**src/rtl/matrix_reader_pkg.sv**
```systemverilog
// Shared definitions for the operand-buffer read sequencer.
package matrix_reader_pkg;

  localparam int unsigned MR_N = 8;
  localparam int unsigned MR_M = 4;

  typedef enum logic [1:0] {
    ST_IDLE  = 2'd0,
    ST_RUN   = 2'd1,
    ST_DRAIN = 2'd2
  } mr_state_e;

endpackage

```
**src/rtl/mr_addr_gen.sv**
```systemverilog
// Row/column counters and read-address register for the matrix walk.
// is_last is registered and flags that the current address is the final element.
module mr_addr_gen
  import matrix_reader_pkg::*;
#(
  parameter int unsigned M = MR_M
) (
  input  logic         clk,
  input  logic         rst,
  input  logic         load,
  input  logic         step,
  input  logic         transpose,
  input  logic [M-1:0] base,
  input  logic [M-1:0] rows,
  input  logic [M-1:0] cols,
  output logic [M-1:0] adr,
  output logic         is_last
);

  logic [M-1:0] base_q, rows_q, cols_q, r_q, c_q;
  logic [M-1:0] base_d, rows_d, cols_d, r_d, c_d, adr_d;
  logic         tr_q, tr_d;
  logic         last_d;

  // Next counter/address values; all arithmetic wraps at M bits.
  always_comb begin
    base_d = base_q;
    rows_d = rows_q;
    cols_d = cols_q;
    tr_d   = tr_q;
    r_d    = r_q;
    c_d    = c_q;
    adr_d  = adr;
    if (load) begin
      base_d = base;
      rows_d = rows;
      cols_d = cols;
      tr_d   = transpose;
      r_d    = '0;
      c_d    = '0;
      adr_d  = base;
    end else if (step) begin
      if (!tr_q) begin
        adr_d = adr + M'(1);
        if (c_q == cols_q - M'(1)) begin
          c_d = '0;
          r_d = r_q + M'(1);
        end else begin
          c_d = c_q + M'(1);
        end
      end else begin
        if (r_q == rows_q - M'(1)) begin
          r_d   = '0;
          c_d   = c_q + M'(1);
          adr_d = base_q + c_q + M'(1);
        end else begin
          r_d   = r_q + M'(1);
          adr_d = adr + cols_q;
        end
      end
    end
    // Final element is (R-1, C-1) in either traversal order.
    last_d = (r_d == rows_d - M'(1)) && (c_d == cols_d - M'(1));
  end

  always_ff @(posedge clk or negedge rst) begin
    if (!rst) begin
      base_q  <= '0;
      rows_q  <= '0;
      cols_q  <= '0;
      tr_q    <= 1'b0;
      r_q     <= '0;
      c_q     <= '0;
      adr     <= '0;
      is_last <= 1'b0;
    end else begin
      base_q  <= base_d;
      rows_q  <= rows_d;
      cols_q  <= cols_d;
      tr_q    <= tr_d;
      r_q     <= r_d;
      c_q     <= c_d;
      adr     <= adr_d;
      is_last <= last_d;
    end
  end

endmodule

```
**src/rtl/matrix_reader.sv**
```systemverilog
// Read-side sequencer: walks an RxC matrix in memory and streams one element
// per cycle over valid/ready, optionally in column-major (transposed) order.
module matrix_reader
  import matrix_reader_pkg::*;
#(
  parameter int unsigned N = MR_N,
  parameter int unsigned M = MR_M
) (
  input  logic         clk,
  input  logic         rst,
  input  logic         start,
  input  logic [M-1:0] base,
  input  logic [M-1:0] rows,
  input  logic [M-1:0] cols,
  input  logic         transpose,
  output logic         mem_rd,
  output logic [M-1:0] mem_adr,
  input  logic [N-1:0] mem_data,
  output logic         out_valid,
  input  logic         out_ready,
  output logic [N-1:0] out_data,
  output logic         out_last,
  output logic         busy,
  output logic         done
);

  mr_state_e    state_q, state_d;
  logic         load, step, is_last;
  logic         accept, capture;
  logic [N-1:0] out_data_d;
  logic         out_valid_d, out_last_d, done_d, busy_d, mem_rd_d;

  mr_addr_gen #(.M(M)) u_addr_gen (
    .clk       (clk),
    .rst       (rst),
    .load      (load),
    .step      (step),
    .transpose (transpose),
    .base      (base),
    .rows      (rows),
    .cols      (cols),
    .adr       (mem_adr),
    .is_last   (is_last)
  );

  always_ff @(posedge clk or negedge rst) begin
    if (!rst) state_q <= ST_IDLE;
    else      state_q <= state_d;
  end

  // Next state and next output-register values.
  always_comb begin
    state_d     = state_q;
    out_data_d  = out_data;
    out_valid_d = out_valid;
    out_last_d  = out_last;
    done_d      = 1'b0;
    load        = 1'b0;
    step        = 1'b0;
    accept      = out_valid && out_ready;
    capture     = (state_q == ST_RUN) && (!out_valid || out_ready);
    case (state_q)
      ST_IDLE: begin
        if (start) begin
          if ((rows != '0) && (cols != '0)) begin
            load    = 1'b1;
            state_d = ST_RUN;
          end else begin
            done_d = 1'b1;
          end
        end
      end
      ST_RUN: begin
        if (capture) begin
          out_data_d  = mem_data;
          out_valid_d = 1'b1;
          out_last_d  = is_last;
          // The address stays on the final element once it has been read.
          step        = !is_last;
          if (is_last) state_d = ST_DRAIN;
        end
      end
      ST_DRAIN: begin
        if (accept) begin
          out_valid_d = 1'b0;
          out_last_d  = 1'b0;
          done_d      = 1'b1;
          state_d     = ST_IDLE;
        end
      end
      default: state_d = ST_IDLE;
    endcase
    busy_d   = (state_d != ST_IDLE);
    mem_rd_d = (state_d == ST_RUN);
  end

  always_ff @(posedge clk or negedge rst) begin
    if (!rst) begin
      out_data  <= '0;
      out_valid <= 1'b0;
      out_last  <= 1'b0;
      done      <= 1'b0;
      busy      <= 1'b0;
      mem_rd    <= 1'b0;
    end else begin
      out_data  <= out_data_d;
      out_valid <= out_valid_d;
      out_last  <= out_last_d;
      done      <= done_d;
      busy      <= busy_d;
      mem_rd    <= mem_rd_d;
    end
  end

endmodule

```
**config.mk**
```make
export PLATFORM = asap7
export DESIGN_NAME = matrix_reader
export DESIGN_NICKNAME = d
export VERILOG_FILES = /design/src/rtl/matrix_reader_pkg.sv /design/src/rtl/mr_addr_gen.sv /design/src/rtl/matrix_reader.sv
export SDC_FILE = /design/constraint.sdc
export NUM_CORES = 1
export LEC_CHECK = 0
export BUFFER_PORTS_ARGS = -buffer_cell BUFx3_ASAP7_75t_R
export CORE_MARGIN = 1.5
export CORE_UTILIZATION = 45
export CORNER = WC
export CTS_CLUSTER_SIZE = 20
export DETAILED_ROUTE_END_ITERATION = 8
export PLACE_DENSITY_LB_ADDON = 0.1
export REMOVE_ABC_BUFFERS = 1
export SLEW_MARGIN = 30
export SYNTH_ARGS = -nofsm -noshare
export SYNTH_HDL_FRONTEND = slang
export SYNTH_SLANG_ARGS = --single-unit
```
**constraint.sdc**
```tcl
# times in ps, capacitances in fF
create_clock -name clk -period 645 [get_ports clk]
set_input_delay 161.25 -clock clk [delete_from_list [all_inputs] [get_ports clk]]
set_output_delay 161.25 -clock clk [all_outputs]
set_load 10 [all_outputs]
```
* Word-level counts from Yosys, hierarchy flattened
Index checks and enable logic that the tools add are counted.
** Storage, ports and cells
- Bits in registers :: 41
- Input bits :: 25
- RAM bits :: 0
- Output and inout bits :: 17
- Memory bits (read-only) :: 0
- Logic and storage cells :: 85
- Memories :: 0
- Bits in latches :: 0
** Operators by class
- $lt $le $gt $ge :: 0
- Multipliers :: 0
- Shift operators :: 0
- Add/subtract/negate cells :: 10
- Eq/ne operators :: 9
- Mux-type cells :: 36
- Reductions and logical operators :: 15
- Bitwise logic cells :: 0
- Div/mod/pow operators :: 0
** Operator list (number)
- 4-bit 2-to-1 mux :: 16
- 4-bit by 1-bit adder with 4-bit output, second input constant :: 4
- 4-bit == test :: 4
- 4-bit by 1-bit subtractor with 4-bit output, second input constant :: 4
- 1-bit 2-to-1 mux :: 11
- 2-bit 2-to-1 mux :: 5
- 4-bit adder :: 2
- 4-bit nonzero test :: 2
- 1-bit case mux with 2 select lines :: 3
- 2-bit case mux with 3 select lines :: 1
- 2-bit nonzero test :: 3
- 2-bit by 1-bit == test with 1-bit output, second input constant :: 2
- 1-bit logical AND :: 4
- 2-bit inequality test, second input constant :: 2
- 3-bit AND reduction :: 1
- 2-bit == test, second input constant :: 1
- 1-bit logical NOT :: 2
- 2-bit logical NOT :: 1
- 2-bit AND reduction :: 1
- 1-bit logical OR :: 1

* Logic depth before layout (Yosys ltp)
Gate-level depths: netlist (run 1).
- Depth in word-level cells :: 9
- Gate-level depth with buffers :: 12
- Gate-level depth less buffers :: 9

* By module
A second synthesis (run 1) with hierarchy kept.
** Unflattened totals
- Cell total of the unflattened synthesis :: 311
- Area total of the unflattened synthesis :: 42.705 um^2
** Modules (own cells, without submodules)
- mr_addr_gen :: cells each 239, instances 1, area an instance 32.440 um^2
- matrix_reader :: cells each 72, instances 1, area an instance 10.264 um^2

* Least setup slack after synthesis (run 1)
Ideal clock, no wire load.
- Kind :: in2reg
- Start :: in rows[3]
- End :: reg u_addr_gen.is_last
- Arrival :: 620.1 ps
- Cell stages on the path :: 11
- Path slack :: -11.1 ps
- Data required time :: 609.0 ps
- Cell sequence :: OR4x1 NAND3x2 BUFx12f NAND2x1 OA21x2 BUFx6f OR3x1 XNOR2x2 XNOR2x1 AND5x1 AND4x2
** On the way
- Cells in the longest elaborated chain, start to end :: 9
** RTL lines
- from (decl) :: RTL line matrix_reader.sv:13 : input logic [M-1:0] rows,
- 4-bit nonzero test :: RTL line matrix_reader.sv:65 : if ((rows != '0) && (cols != '0)) begin
- 1-bit logical AND :: RTL line matrix_reader.sv:65
- 1-bit 2-to-1 mux :: RTL line matrix_reader.sv:65
- 1-bit 2-to-1 mux :: RTL line matrix_reader.sv:64 : if (start) begin
- 1-bit 2-to-1 mux :: RTL line matrix_reader.sv:62 : case (state_q)
- 4-bit 2-to-1 mux :: RTL line mr_addr_gen.sv:34 : if (load) begin
- via u_addr_gen.rows_d[2] :: RTL line mr_addr_gen.sv:21 : logic [M-1:0] base_d, rows_d, cols_d, r_d, c_d, adr_d;
- 4-bit by 1-bit subtractor with 4-bit output :: RTL line mr_addr_gen.sv:63 : last_d = (r_d == rows_d - M'(1)) && (c_d == cols_d - M'(1));
- 4-bit == test :: RTL line mr_addr_gen.sv:63
- 1-bit logical AND :: RTL line mr_addr_gen.sv:63
- via u_addr_gen.last_d :: RTL line mr_addr_gen.sv:23 : logic last_d;
- to (signal assigned) :: RTL line mr_addr_gen.sv:84 : is_last <= last_d;
- to (decl) :: RTL line mr_addr_gen.sv:17 : output logic is_last
The timed path passes the listed nets, and every way through them passes these cells.
A chain may end at the register's enable or synchronous reset.

* Worst setup path after layout (run 1)
- Start :: reg u_addr_gen.cols_q[1]
- End :: reg u_addr_gen.is_last
** On the way
- Cells in the longest elaborated chain, start to end :: 8
** RTL lines
- from (decl) :: RTL line mr_addr_gen.sv:20 : logic [M-1:0] base_q, rows_q, cols_q, r_q, c_q;
- from (signal assigned) :: RTL line mr_addr_gen.sv:79 : cols_q <= cols_d;
- 4-bit by 1-bit subtractor with 4-bit output :: RTL line mr_addr_gen.sv:45 : if (c_q == cols_q - M'(1)) begin
- 4-bit == test :: RTL line mr_addr_gen.sv:45
- 4-bit 2-to-1 mux :: RTL line mr_addr_gen.sv:45
- 4-bit 2-to-1 mux :: RTL line mr_addr_gen.sv:43 : if (!tr_q) begin
- 4-bit 2-to-1 mux :: RTL line mr_addr_gen.sv:42 : end else if (step) begin
- 4-bit 2-to-1 mux :: RTL line mr_addr_gen.sv:34
- 4-bit == test :: RTL line mr_addr_gen.sv:63
- 1-bit logical AND * :: RTL line mr_addr_gen.sv:63
- via u_addr_gen.last_d :: RTL line mr_addr_gen.sv:23
The timed path passes the listed nets; every way through them passes the cells marked *.

==> qor.csv, run 1 <==
metric,value,unit
Final Setup Violations,0,
most crowded layer after global routing,M2,
Placer Congestion,0.559,
global-route wire length before repair,1240,um
largest net degree at the start of global routing,41,
area grow syn2layout,18.8,%
Final Hold Viols,0,
Post-DRT Antenna Nets,0,
Die ar.,158,um2
M3 Use GR,0.110,
Worst EP required,705,ps
Max Cap Violations,0,
"Reg clk slew, reported paths",56,ps
post-synth cell types,45,
TritonCTS buffer count,5,
grt ovf,0,
dpl ws,-11.6,ps
core area,87.2,um2
Clock Latency Late Sink,80,ps
Tmin final,609,ps
# nets final,418,
global-route M2 utilization,0.144,
vias in the first global route,2624,
Post-synth ARST share,1.00,
fin crit share,0.945,
Wirelength per Cell,1.64,um
Fillers,489,
post-CTS setup buffer count,0,
area post-placement,48.3,um2
syn_area_per_cell,0.141,um2
PwrDens,8440,mW/mm2
startpoint types,flop,
RSZ-0062 raised after global routing,no,
n_diodes,0,
GR Layer Usage M4,0.0140,
Final Worst Setup Slack,35.6,ps
drt drc,0,
CTS root buffer,BUFx2,
die width,12.6,um
Vias,2765,
clock tree buffer depth,2,
Final Instance Area,48.9,um2
Hold Buf Count CTS,0,
gr usage total,0.0587,
Final Non-Filler Cells,458,
crit end category,flop,
clock sinks,40,
setup TNS,0,ps
H-tree Lvls,2,
Via density,6.04,
count of pins over their slew limit,0,
Syn. warnings,1,
CTS tree,built,
Die Span Y,12.6,um
I/O Buffers,41,
Initial Util,0.472,
Mapped Area,41.2,um2
worst vdd ir,0.00238,V
slew margin rel.,0.403,
CP Max Fanout,6,
"Arr. time, crit path",669,ps
status,"finished, final reports clean",
1st-pass router iterations,3,
num ports,42,
Placed Cells,450,
ys flop type,DFFASRHQNx1,
post-synthesis cell count,293,
CP Class,flop to flop,
layout cell share with drive strength beyond 1,0.395,
"Seq/Total Area, Yosys",0.368,
violation count after the first detailed-route iteration,109,
Clock Skew,7.76,ps
Slew @ Worst Pin,191,ps
final WL,750,um
Pleak,471,nW
CTS resizes,0,
Synth Register Bits,40,
hpwl dp,607,um
Hold Slack,98.9,ps
hold crit path type,input port to asynchronous set/reset pin,
fmax,1640,MHz
row cnt,34,
==> critical path, cell delays in order (launching register included) <==
cell,delay [ps]
DFFASRHQNx1,145
XNOR2x2,57
AND3x1,38
OA31x2,55
AOI221x1,48
AO22x1,58
BUFx2,37
NOR2x1,15
AO21x1,24
AND5x1,60
AND4x2,52
==> cells in the final DEF, fill, tap and decap left out, types with 2 or more instances in the layout <==
master / netlist / final
AND2x2: 9 / 9
AND3x1: 7 / 7
AND4x1: 3 / 3
AO21x1: 29 / 29
AO32x1: 6 / 6
AOI22x1: 2 / 2
BUFx2: 14 / 38
BUFx3: 0 / 42
BUFx6f: 10 / 3
DFFASRHQNx1: 40 / 40
FAx1: 4 / 4
INVx1: 39 / 39
NAND2x1: 18 / 18
NOR2x1: 17 / 17
NOR3x1: 2 / 2
OA211x2: 8 / 8
OA21x2: 13 / 13
OAI21x1: 6 / 6
OAI22x1: 2 / 2
OR2x2: 9 / 9
OR3x1: 6 / 6
OR4x1: 4 / 4
TIEHIx1: 1 / 40
XNOR2x1: 4 / 4
XNOR2x2: 13 / 13
XOR2x2: 6 / 6
==> worst paths after layout <==
path                                                 from                             end  slack, ps  cells after the start
min reg2reg                         out_valid$_DFFE_PN0P_           out_valid$_DFFE_PN0P_        105                      1
max reg2reg                u_addr_gen.cols_q[1]$_DFF_PN0_    u_addr_gen.is_last$_DFF_PN0_         36                     10
max                        u_addr_gen.cols_q[1]$_DFF_PN0_    u_addr_gen.is_last$_DFF_PN0_         36                     10
min in group clk                              mem_data[4]         out_data[4]$_DFFE_PN0P_        101                      2
min                                                   rst  u_addr_gen.rows_q[2]$_DFF_PN0_         99                      1
max in group asynchronous                             rst            out_last$_DFFE_PN0P_        491                      1
==> flip-flops by register name, indices dropped and copies added, names as in the netlist, 2 cells and up <==
signal	cells
u_addr_gen.r_q	4
u_addr_gen.cols_q	4
u_addr_gen.c_q	4
out_data	8
u_addr_gen.rows_q	4
u_addr_gen.adr	4
u_addr_gen.base_q	4
state_q	2
==> cell type report <==
cell class | count | area (um2) | area share
Multi-Input combinational cell | 186 | 21.2 | 0.433
Sequential cell | 40 | 15.2 | 0.310
Timing Repair Buffer | 76 | 6.37 | 0.130
Tap cell | 68 | 1.98 | 0.0405
Inverter | 40 | 1.81 | 0.0369
Tie cell | 40 | 1.75 | 0.0357
Clock buffer | 8 | 0.685 | 0.0140
==> Yosys cell counts, types with 2 or more instances <==
cell type,instances,share of area
AND2x2,9,0.019
AND3x1,7,0.015
AND4x1,3,0.0074
AO21x1,29,0.062
AO32x1,6,0.017
AOI22x1,2,0.0071
BUFx12f,2,0.013
BUFx2,14,0.025
BUFx6f,10,0.035
DFFASRHQNx1,40,0.37
FAx1,4,0.020
INVx1,39,0.041
NAND2x1,18,0.038
NOR2x1,17,0.036
NOR3x1,2,0.0078
OA211x2,8,0.023
OA21x2,13,0.032
OAI21x1,6,0.017
OAI22x1,2,0.0071
OR2x2,9,0.019
OR3x1,6,0.013
OR4x1,4,0.0099
XNOR2x1,4,0.017
XNOR2x2,13,0.051
XOR2x2,6,0.023
==> power breakdown <==
| part | switching (mW) | internal (mW) |
|---|---|---|
| Clock | 0.0178 | 0.0126 |
| Sequential | 0.0242 | 0.0840 |
| Combinational | 0.131 | 0.143 |
| Total | 0.173 | 0.239 |
==> cells by family after synthesis <==
family,Yosys count,synth area share
compound gates,75,0.203
xor+xnor,24,0.0952
fa+ha+maj,4,0.0198
buf+inv,66,0.117
flops,40,0.368
other cells,1,0.00106
simple gates,83,0.196
==> metrics by stage <==
stage                util  power, mW
detailed placement  0.553      0.386
finish              0.561      0.413
global route        0.561      0.431
floorplan               -      0.333
global placement    0.553      0.384
CTS                 0.561      0.415
==> per-layer routing <==
metal,up-vias,wire length [um]
M1,1095,-
M7,-,0
M2,1530,324
M4,26,41
M6,0,0
M3,114,357
M5,0,26
Power figures use the tool's default switching activity.
==> run 2, diff against run 1 <==
REMOVE_ABC_BUFFERS = default   (was 1)
==> run 2 against run 1 <==
Non-clock buffer count is 3 higher. Critical path depth did not move. Sequential power about the same. Register-to-register slack lost 5 ps. Highest routed layer unchanged. Total power rose by 0.55%. Routed wire length is 4.9% higher. Critical path type unchanged.
==> qor.csv, run 2 (synthesized netlist as in run 1, its figures left out) <==
metric,value,unit,change
TritonCTS buffer count,5,,unchanged
1st-pass router iterations,4,,+1
most frequent cells in the layout,"44 x BUFx3, 40 x DFFASRHQNx1, 40 x TIEHIx1, 39 x INVx1, 38 x BUFx2",,
crit end category,flop,,
"Largest stage delay, worst path",121,ps,-24 ps
WP buf/inv,1,,unchanged
CTS resizes,0,,unchanged
Wirelength per Cell,1.71,um,+4.5%
Vias,2819,,+2.0%
violation count after the first detailed-route iteration,53,,-51%
global-route wire length before repair,1310,um,+6.1%
CTS tree,built,,
Final Worst Setup Slack,30.6,ps,-5.01 ps
CP Class,flop to flop,,
Slew @ Worst Pin,213,ps,+22.1 ps
Die ar.,158,um2,unchanged
RSZ-0062 raised after global routing,no,,
"Reg clk slew, reported paths",56,ps,about the same
Final Setup Violations,0,,unchanged
clock sinks,40,,unchanged
status,"finished, final reports clean",,
I/O Buffers,41,,unchanged
H-tree Lvls,2,,unchanged
Hold Buf Count CTS,0,,unchanged
Worst EP required,700,ps,-5 ps
number of flip-flops in the largest register,8,,unchanged
n_diodes,0,,unchanged
"commonest non-fill, non-tap cell in the layout",BUFx3,,
worst-path cell chain,XNOR2x2 -> XNOR2x1 -> AO221x2 -> OR2x2 -> AND2x2 -> AO21x1 -> BUFx2 -> NAND2x1 -> AND5x1 -> AND4x2,,
Clock Latency Late Sink,82,ps,+3 ps
hpwl dp,625,um,+3.0%
Via density,6.13,,+1.5%
fin crit share,0.953,,+0.00777
Fillers,506,,+3.5%
row cnt,34,,unchanged
Final Util,0.561,,about the same
fmax,1630,MHz,-0.82%
Clock Skew,9.28,ps,+1.52 ps
Final Hold Viols,0,,unchanged
PwrDens,8480,mW/mm2,+0.49%
gr usage total,0.0620,,+0.00327
critical path's slowest cell,DFFASRHQNx1,,
area grow syn2layout,18.9,%,about the same
# nets final,421,,+0.72%
CP Max Fanout,8,,+2
Die Span Y,12.6,um,unchanged
worst vdd ir,0.00219,V,-8.0%
Tmin final,614,ps,+5.01 ps
largest net degree at the start of global routing,41,,unchanged
die width,12.6,um,unchanged
num ports,42,,unchanged
Placer Congestion,0.563,,+0.81%
Final Power,0.415,mW,+0.55%
"CP delay by family, top",simple AND/OR/NAND/NOR gates,,
slew margin rel.,0.334,,-0.0689
final WL,787,um,+4.9%
core area,87.2,um2,unchanged
Pleak,467,nW,-0.80%
Post-DRT Antenna Nets,0,,unchanged
layout cell share with drive strength beyond 1,0.401,,+0.00564
hold crit path type,input port to asynchronous set/reset pin,,
Initial Util,0.472,,unchanged
dpl ws,-26.0,ps,-14.3 ps
post-CTS setup buffer count,0,,unchanged
startpoint types,flop,,
clock tree buffer depth,2,,unchanged
CTS root buffer,BUFx2,,
Max Cap Violations,0,,unchanged
Largest Register,out_data,,
count of pins over their slew limit,0,,unchanged
"Arr. time, crit path",670,ps,about the same
vias in the first global route,2719,,+3.6%
drt drc,0,,unchanged
grt ovf,0,,unchanged
[run 2: cell count changes in the layout (fill, tap and decap cells not counted)]
cell     delta
BUFx3       +2
BUFx6f      -2
INVx3       +2
BUFx5       +1
BUFx8       -1
NAND2x1     -1
NAND2x2     +1
[run 2: worst register-to-register path, stage delays in order (launching register included)]
cell         delay [ps]
DFFASRHQNx1         121
XNOR2x2              71
XNOR2x1              30
AO221x2              66
OR2x2                59
AND2x2               42
AO21x1               38
BUFx2                37
NAND2x1              18
AND5x1               58
AND4x2               48
[run 2: power by group]
group | switching [mW] | internal (mW)
Sequential | 0.0246 | 0.0840
Clock | 0.0187 | 0.00732
Combinational | 0.135 | 0.145
[run 2: area by class of cell]
type                            instances  area [um2]  area share
Tie cell                               40        1.75      0.0357
Clock buffer                            5       0.365     0.00744
Sequential cell                        40        15.2       0.310
Inverter                               40        1.81      0.0369
Clock inverter                          2       0.146     0.00298
Tap cell                               68        1.98      0.0405
Timing Repair Buffer                   79        6.52       0.133
Multi-Input combinational cell        186        21.2       0.434
[run 2: path summary, 6_finish.rpt]
kind                                           startpoint  cells after the start                              to  slack [ps]
max                        u_addr_gen.rows_q[2]$_DFF_PN0_                     10    u_addr_gen.is_last$_DFF_PN0_          31
min                                                   rst                      1  u_addr_gen.cols_q[2]$_DFF_PN0_          89
max reg2reg                u_addr_gen.rows_q[2]$_DFF_PN0_                     10    u_addr_gen.is_last$_DFF_PN0_          31
min reg2reg                         out_valid$_DFFE_PN0P_                      1           out_valid$_DFFE_PN0P_         100
max in group asynchronous                             rst                      1  u_addr_gen.rows_q[2]$_DFF_PN0_         484
min in group clk                              mem_data[5]                      2         out_data[5]$_DFFE_PN0P_          95
[run 2: metrics by stage]
stage / hold slack [ps] / cells / cell area [um2] / setup TNS [ps]
floorplan: 95.8 / 332 / 43.0 / -0.390
global placement: 101 / 453 / 48.5 / -17.5
detailed placement: 101 / 453 / 48.5 / -26.0
CTS: 94.2 / 460 / 49.0 / 0
global route: 88.7 / 460 / 49.0 / 0
finish: 89.1 / 460 / 49.0 / 0
[run 2: routing by layer]
| metal | vias to the layer above | track usage | wire [um] |
|---|---|---|---|
| M3 | 120 | 0.129 | 400 |
| M7 | - | 0 | 0 |
| M2 | 1564 | 0.135 | 311 |
| M1 | 1097 | - | - |
| M6 | 0 | 0 | 0 |
| M4 | 38 | 0.0157 | 41 |
| M5 | 0 | 0.0204 | 33 |
==> run 3, diff against run 2 <==
==> constraint.sdc (replaced) <==
# times in ps, capacitances in fF
create_clock -name clk -period 645 [get_ports clk]
set_input_delay 32.25 -clock clk [delete_from_list [all_inputs] [get_ports clk]]
set_output_delay 32.25 -clock clk [all_outputs]
set_load 10 [all_outputs]
==> run 3 against run 2 <==
Clock-buffer cell count increased by 1. Non-clock buffer count increased by 10. Hold slack got worse by 83 ps.
==> qor.csv, run 3 (synthesized netlist as in run 1, its figures left out) <==
metric,value,unit,change
status,"finished, final reports clean",,
Pleak,477,nW,+2.1%
Fillers,470,,-7.1%
clock sinks,40,,unchanged
Post-DRT Antenna Nets,0,,unchanged
I/O Buffers,41,,unchanged
fin crit share,0.939,,-0.0137
startpoint types,flop,,
HP Start,out_ready,,
Tmin final,606,ps,-8.83 ps
Largest Register,out_data,,
n_diodes,0,,unchanged
number of flip-flops in the largest register,8,,unchanged
largest net degree at the start of global routing,41,,unchanged
num ports,42,,unchanged
setup TNS,0,ps,unchanged
CP Max Fanout,6,,-2
clock tree buffer depth,2,,unchanged
worst vdd ir,0.00197,V,-10%
CTS root buffer,BUFx2,,
"Arr. time, crit path",661,ps,-9 ps
dpl ws,47.2,ps,+73.2 ps
crit end category,flop,,
vias in the first global route,2640,,-2.9%
Hold Path End,out_valid$_DFFE_PN0P_,,
layout cell share with drive strength beyond 1,0.414,,+0.0139
count of pins over their slew limit,0,,unchanged
most frequent cells in the layout,"51 x BUFx2, 41 x BUFx3, 40 x DFFASRHQNx1, 40 x TIEHIx1, 39 x INVx1",,
row cnt,34,,unchanged
final WL,797,um,+1.3%
WHS Path Cells,4,,
M2 wire length,330,um,+6.1%
Final Worst Setup Slack,39.4,ps,+8.83 ps
Max Cap Violations,0,,unchanged
Die Span Y,12.6,um,unchanged
"Reg clk slew, reported paths",64,ps,+7 ps
Placer Congestion,0.558,,-0.85%
drt drc,0,,unchanged
M4 routed wirelength,60,um,+46%
die width,12.6,um,unchanged
global-route wire length before repair,1310,um,-0.61%
Vias,2884,,+2.3%
fmax,1650,MHz,+1.5%
"commonest non-fill, non-tap cell in the layout",BUFx2,,
CTS tree,built,,
1st-pass router iterations,4,,unchanged
slew margin rel.,0.624,,+0.291
core area,87.2,um2,unchanged
Initial Util,0.472,,unchanged
# nets final,431,,+2.4%
gr usage total,0.0616,,-0.000423
Clock Latency Late Sink,83,ps,about the same
WL M3,382,um,-4.5%
PwrDens,8230,mW/mm2,-3.0%
R2R Setup Slk,39,ps,+9 ps
Wirelength per Cell,1.69,um,-1.1%
Final Hold Viols,0,,unchanged
Worst R2R Path Depth,9,,-1
area grow syn2layout,21.0,%,
H-tree Lvls,2,,unchanged
Slew @ Worst Pin,120,ps,-93.0 ps
violation count after the first detailed-route iteration,49,,-7.5%
Final Setup Violations,0,,unchanged
Worst EP required,700,ps,about the same
RSZ-0062 raised after global routing,no,,
TritonCTS buffer count,5,,unchanged
hpwl dp,606,um,-3.0%
reg2reg start,u_addr_gen.cols_q[1]$_DFF_PN0_,,
Clock Skew,9.71,ps,+0.433 ps
Via density,6.12,,about the same
CP Class,flop to flop,,
hold crit path type,input port to flop,,
R2R Path End,u_addr_gen.is_last$_DFF_PN0_,,
grt ovf,0,,unchanged
Die ar.,158,um2,unchanged
==> run 3: repair_timing <==
action,CTS,global route
endpoints found under the hold margin,62,3
setup buffers,0,0
hold buffers,32,3
==> run 3: critical path: stages, from the launching register on <==
cell	delay, ps
DFFASRHQNx1	146
XNOR2x2	57
AND3x1	38
OA31x2	53
AO32x1	50
AND2x2	34
AO32x1	47
XNOR2x1	38
AND5x1	62
AND4x2	52
==> run 3: per-stage QoR <==
step / instance area, um2 / total power [mW] / std cells / hold slack (ps) / util
2_1_floorplan: 42.9 / 0.357 / 332 / 4.00 / -
3_3_place_gp: 46.5 / 0.374 / 428 / 66.4 / 0.533
3_5_place_dp: 46.5 / 0.375 / 428 / 66.7 / 0.533
4_1_cts: 49.6 / 0.410 / 468 / 2.86 / 0.569
5_1_grt: 49.8 / 0.427 / 471 / 1.26 / 0.571
6_report: 49.8 / 0.410 / 471 / 6.16 / 0.571
==> run 3: how the worst max path moves through the flow <==
stage,start,endpoint,slack (ps),cells past startpoint
floorplan,u_addr_gen.r_q[1]$_DFF_PN0_,u_addr_gen.is_last$_DFF_PN0_,35,11
global placement,u_addr_gen.rows_q[1]$_DFF_PN0_,u_addr_gen.is_last$_DFF_PN0_,54,9
detailed placement,u_addr_gen.rows_q[1]$_DFF_PN0_,u_addr_gen.is_last$_DFF_PN0_,47,9
CTS,u_addr_gen.cols_q[1]$_DFF_PN0_,u_addr_gen.is_last$_DFF_PN0_,42,9
global route,u_addr_gen.cols_q[1]$_DFF_PN0_,u_addr_gen.is_last$_DFF_PN0_,28,9
finish,u_addr_gen.cols_q[1]$_DFF_PN0_,u_addr_gen.is_last$_DFF_PN0_,39,9
==> run 3: power breakdown <==
part           switching (mW)  total, mW  leakage [nW]  internal (mW)
clock                  0.0202     0.0328          11.4         0.0126
combinational           0.133      0.269           368          0.136
sequential             0.0238      0.108          96.8         0.0839
==> run 3: routing by layer <==
metal | share of wire | up-vias | global-route usage
M7 | 0 | - | 0
M6 | 0 | 0 | 0
M5 | 0.030 | 0 | 0.0166
M4 | 0.075 | 27 | 0.0177
M3 | 0.48 | 132 | 0.120
M2 | 0.41 | 1604 | 0.145
M1 | - | 1121 | -
==> run 3: cell type report <==
type,count,area [um2],area share
Multi-Input combinational cell,186,21.2,0.425
Clock inverter,2,0.160,0.00322
Timing Repair Buffer,89,7.23,0.145
Tie cell,40,1.75,0.0351
Sequential cell,40,15.2,0.304
Clock buffer,6,0.569,0.0114
Inverter,40,1.81,0.0363
Tap cell,68,1.98,0.0398
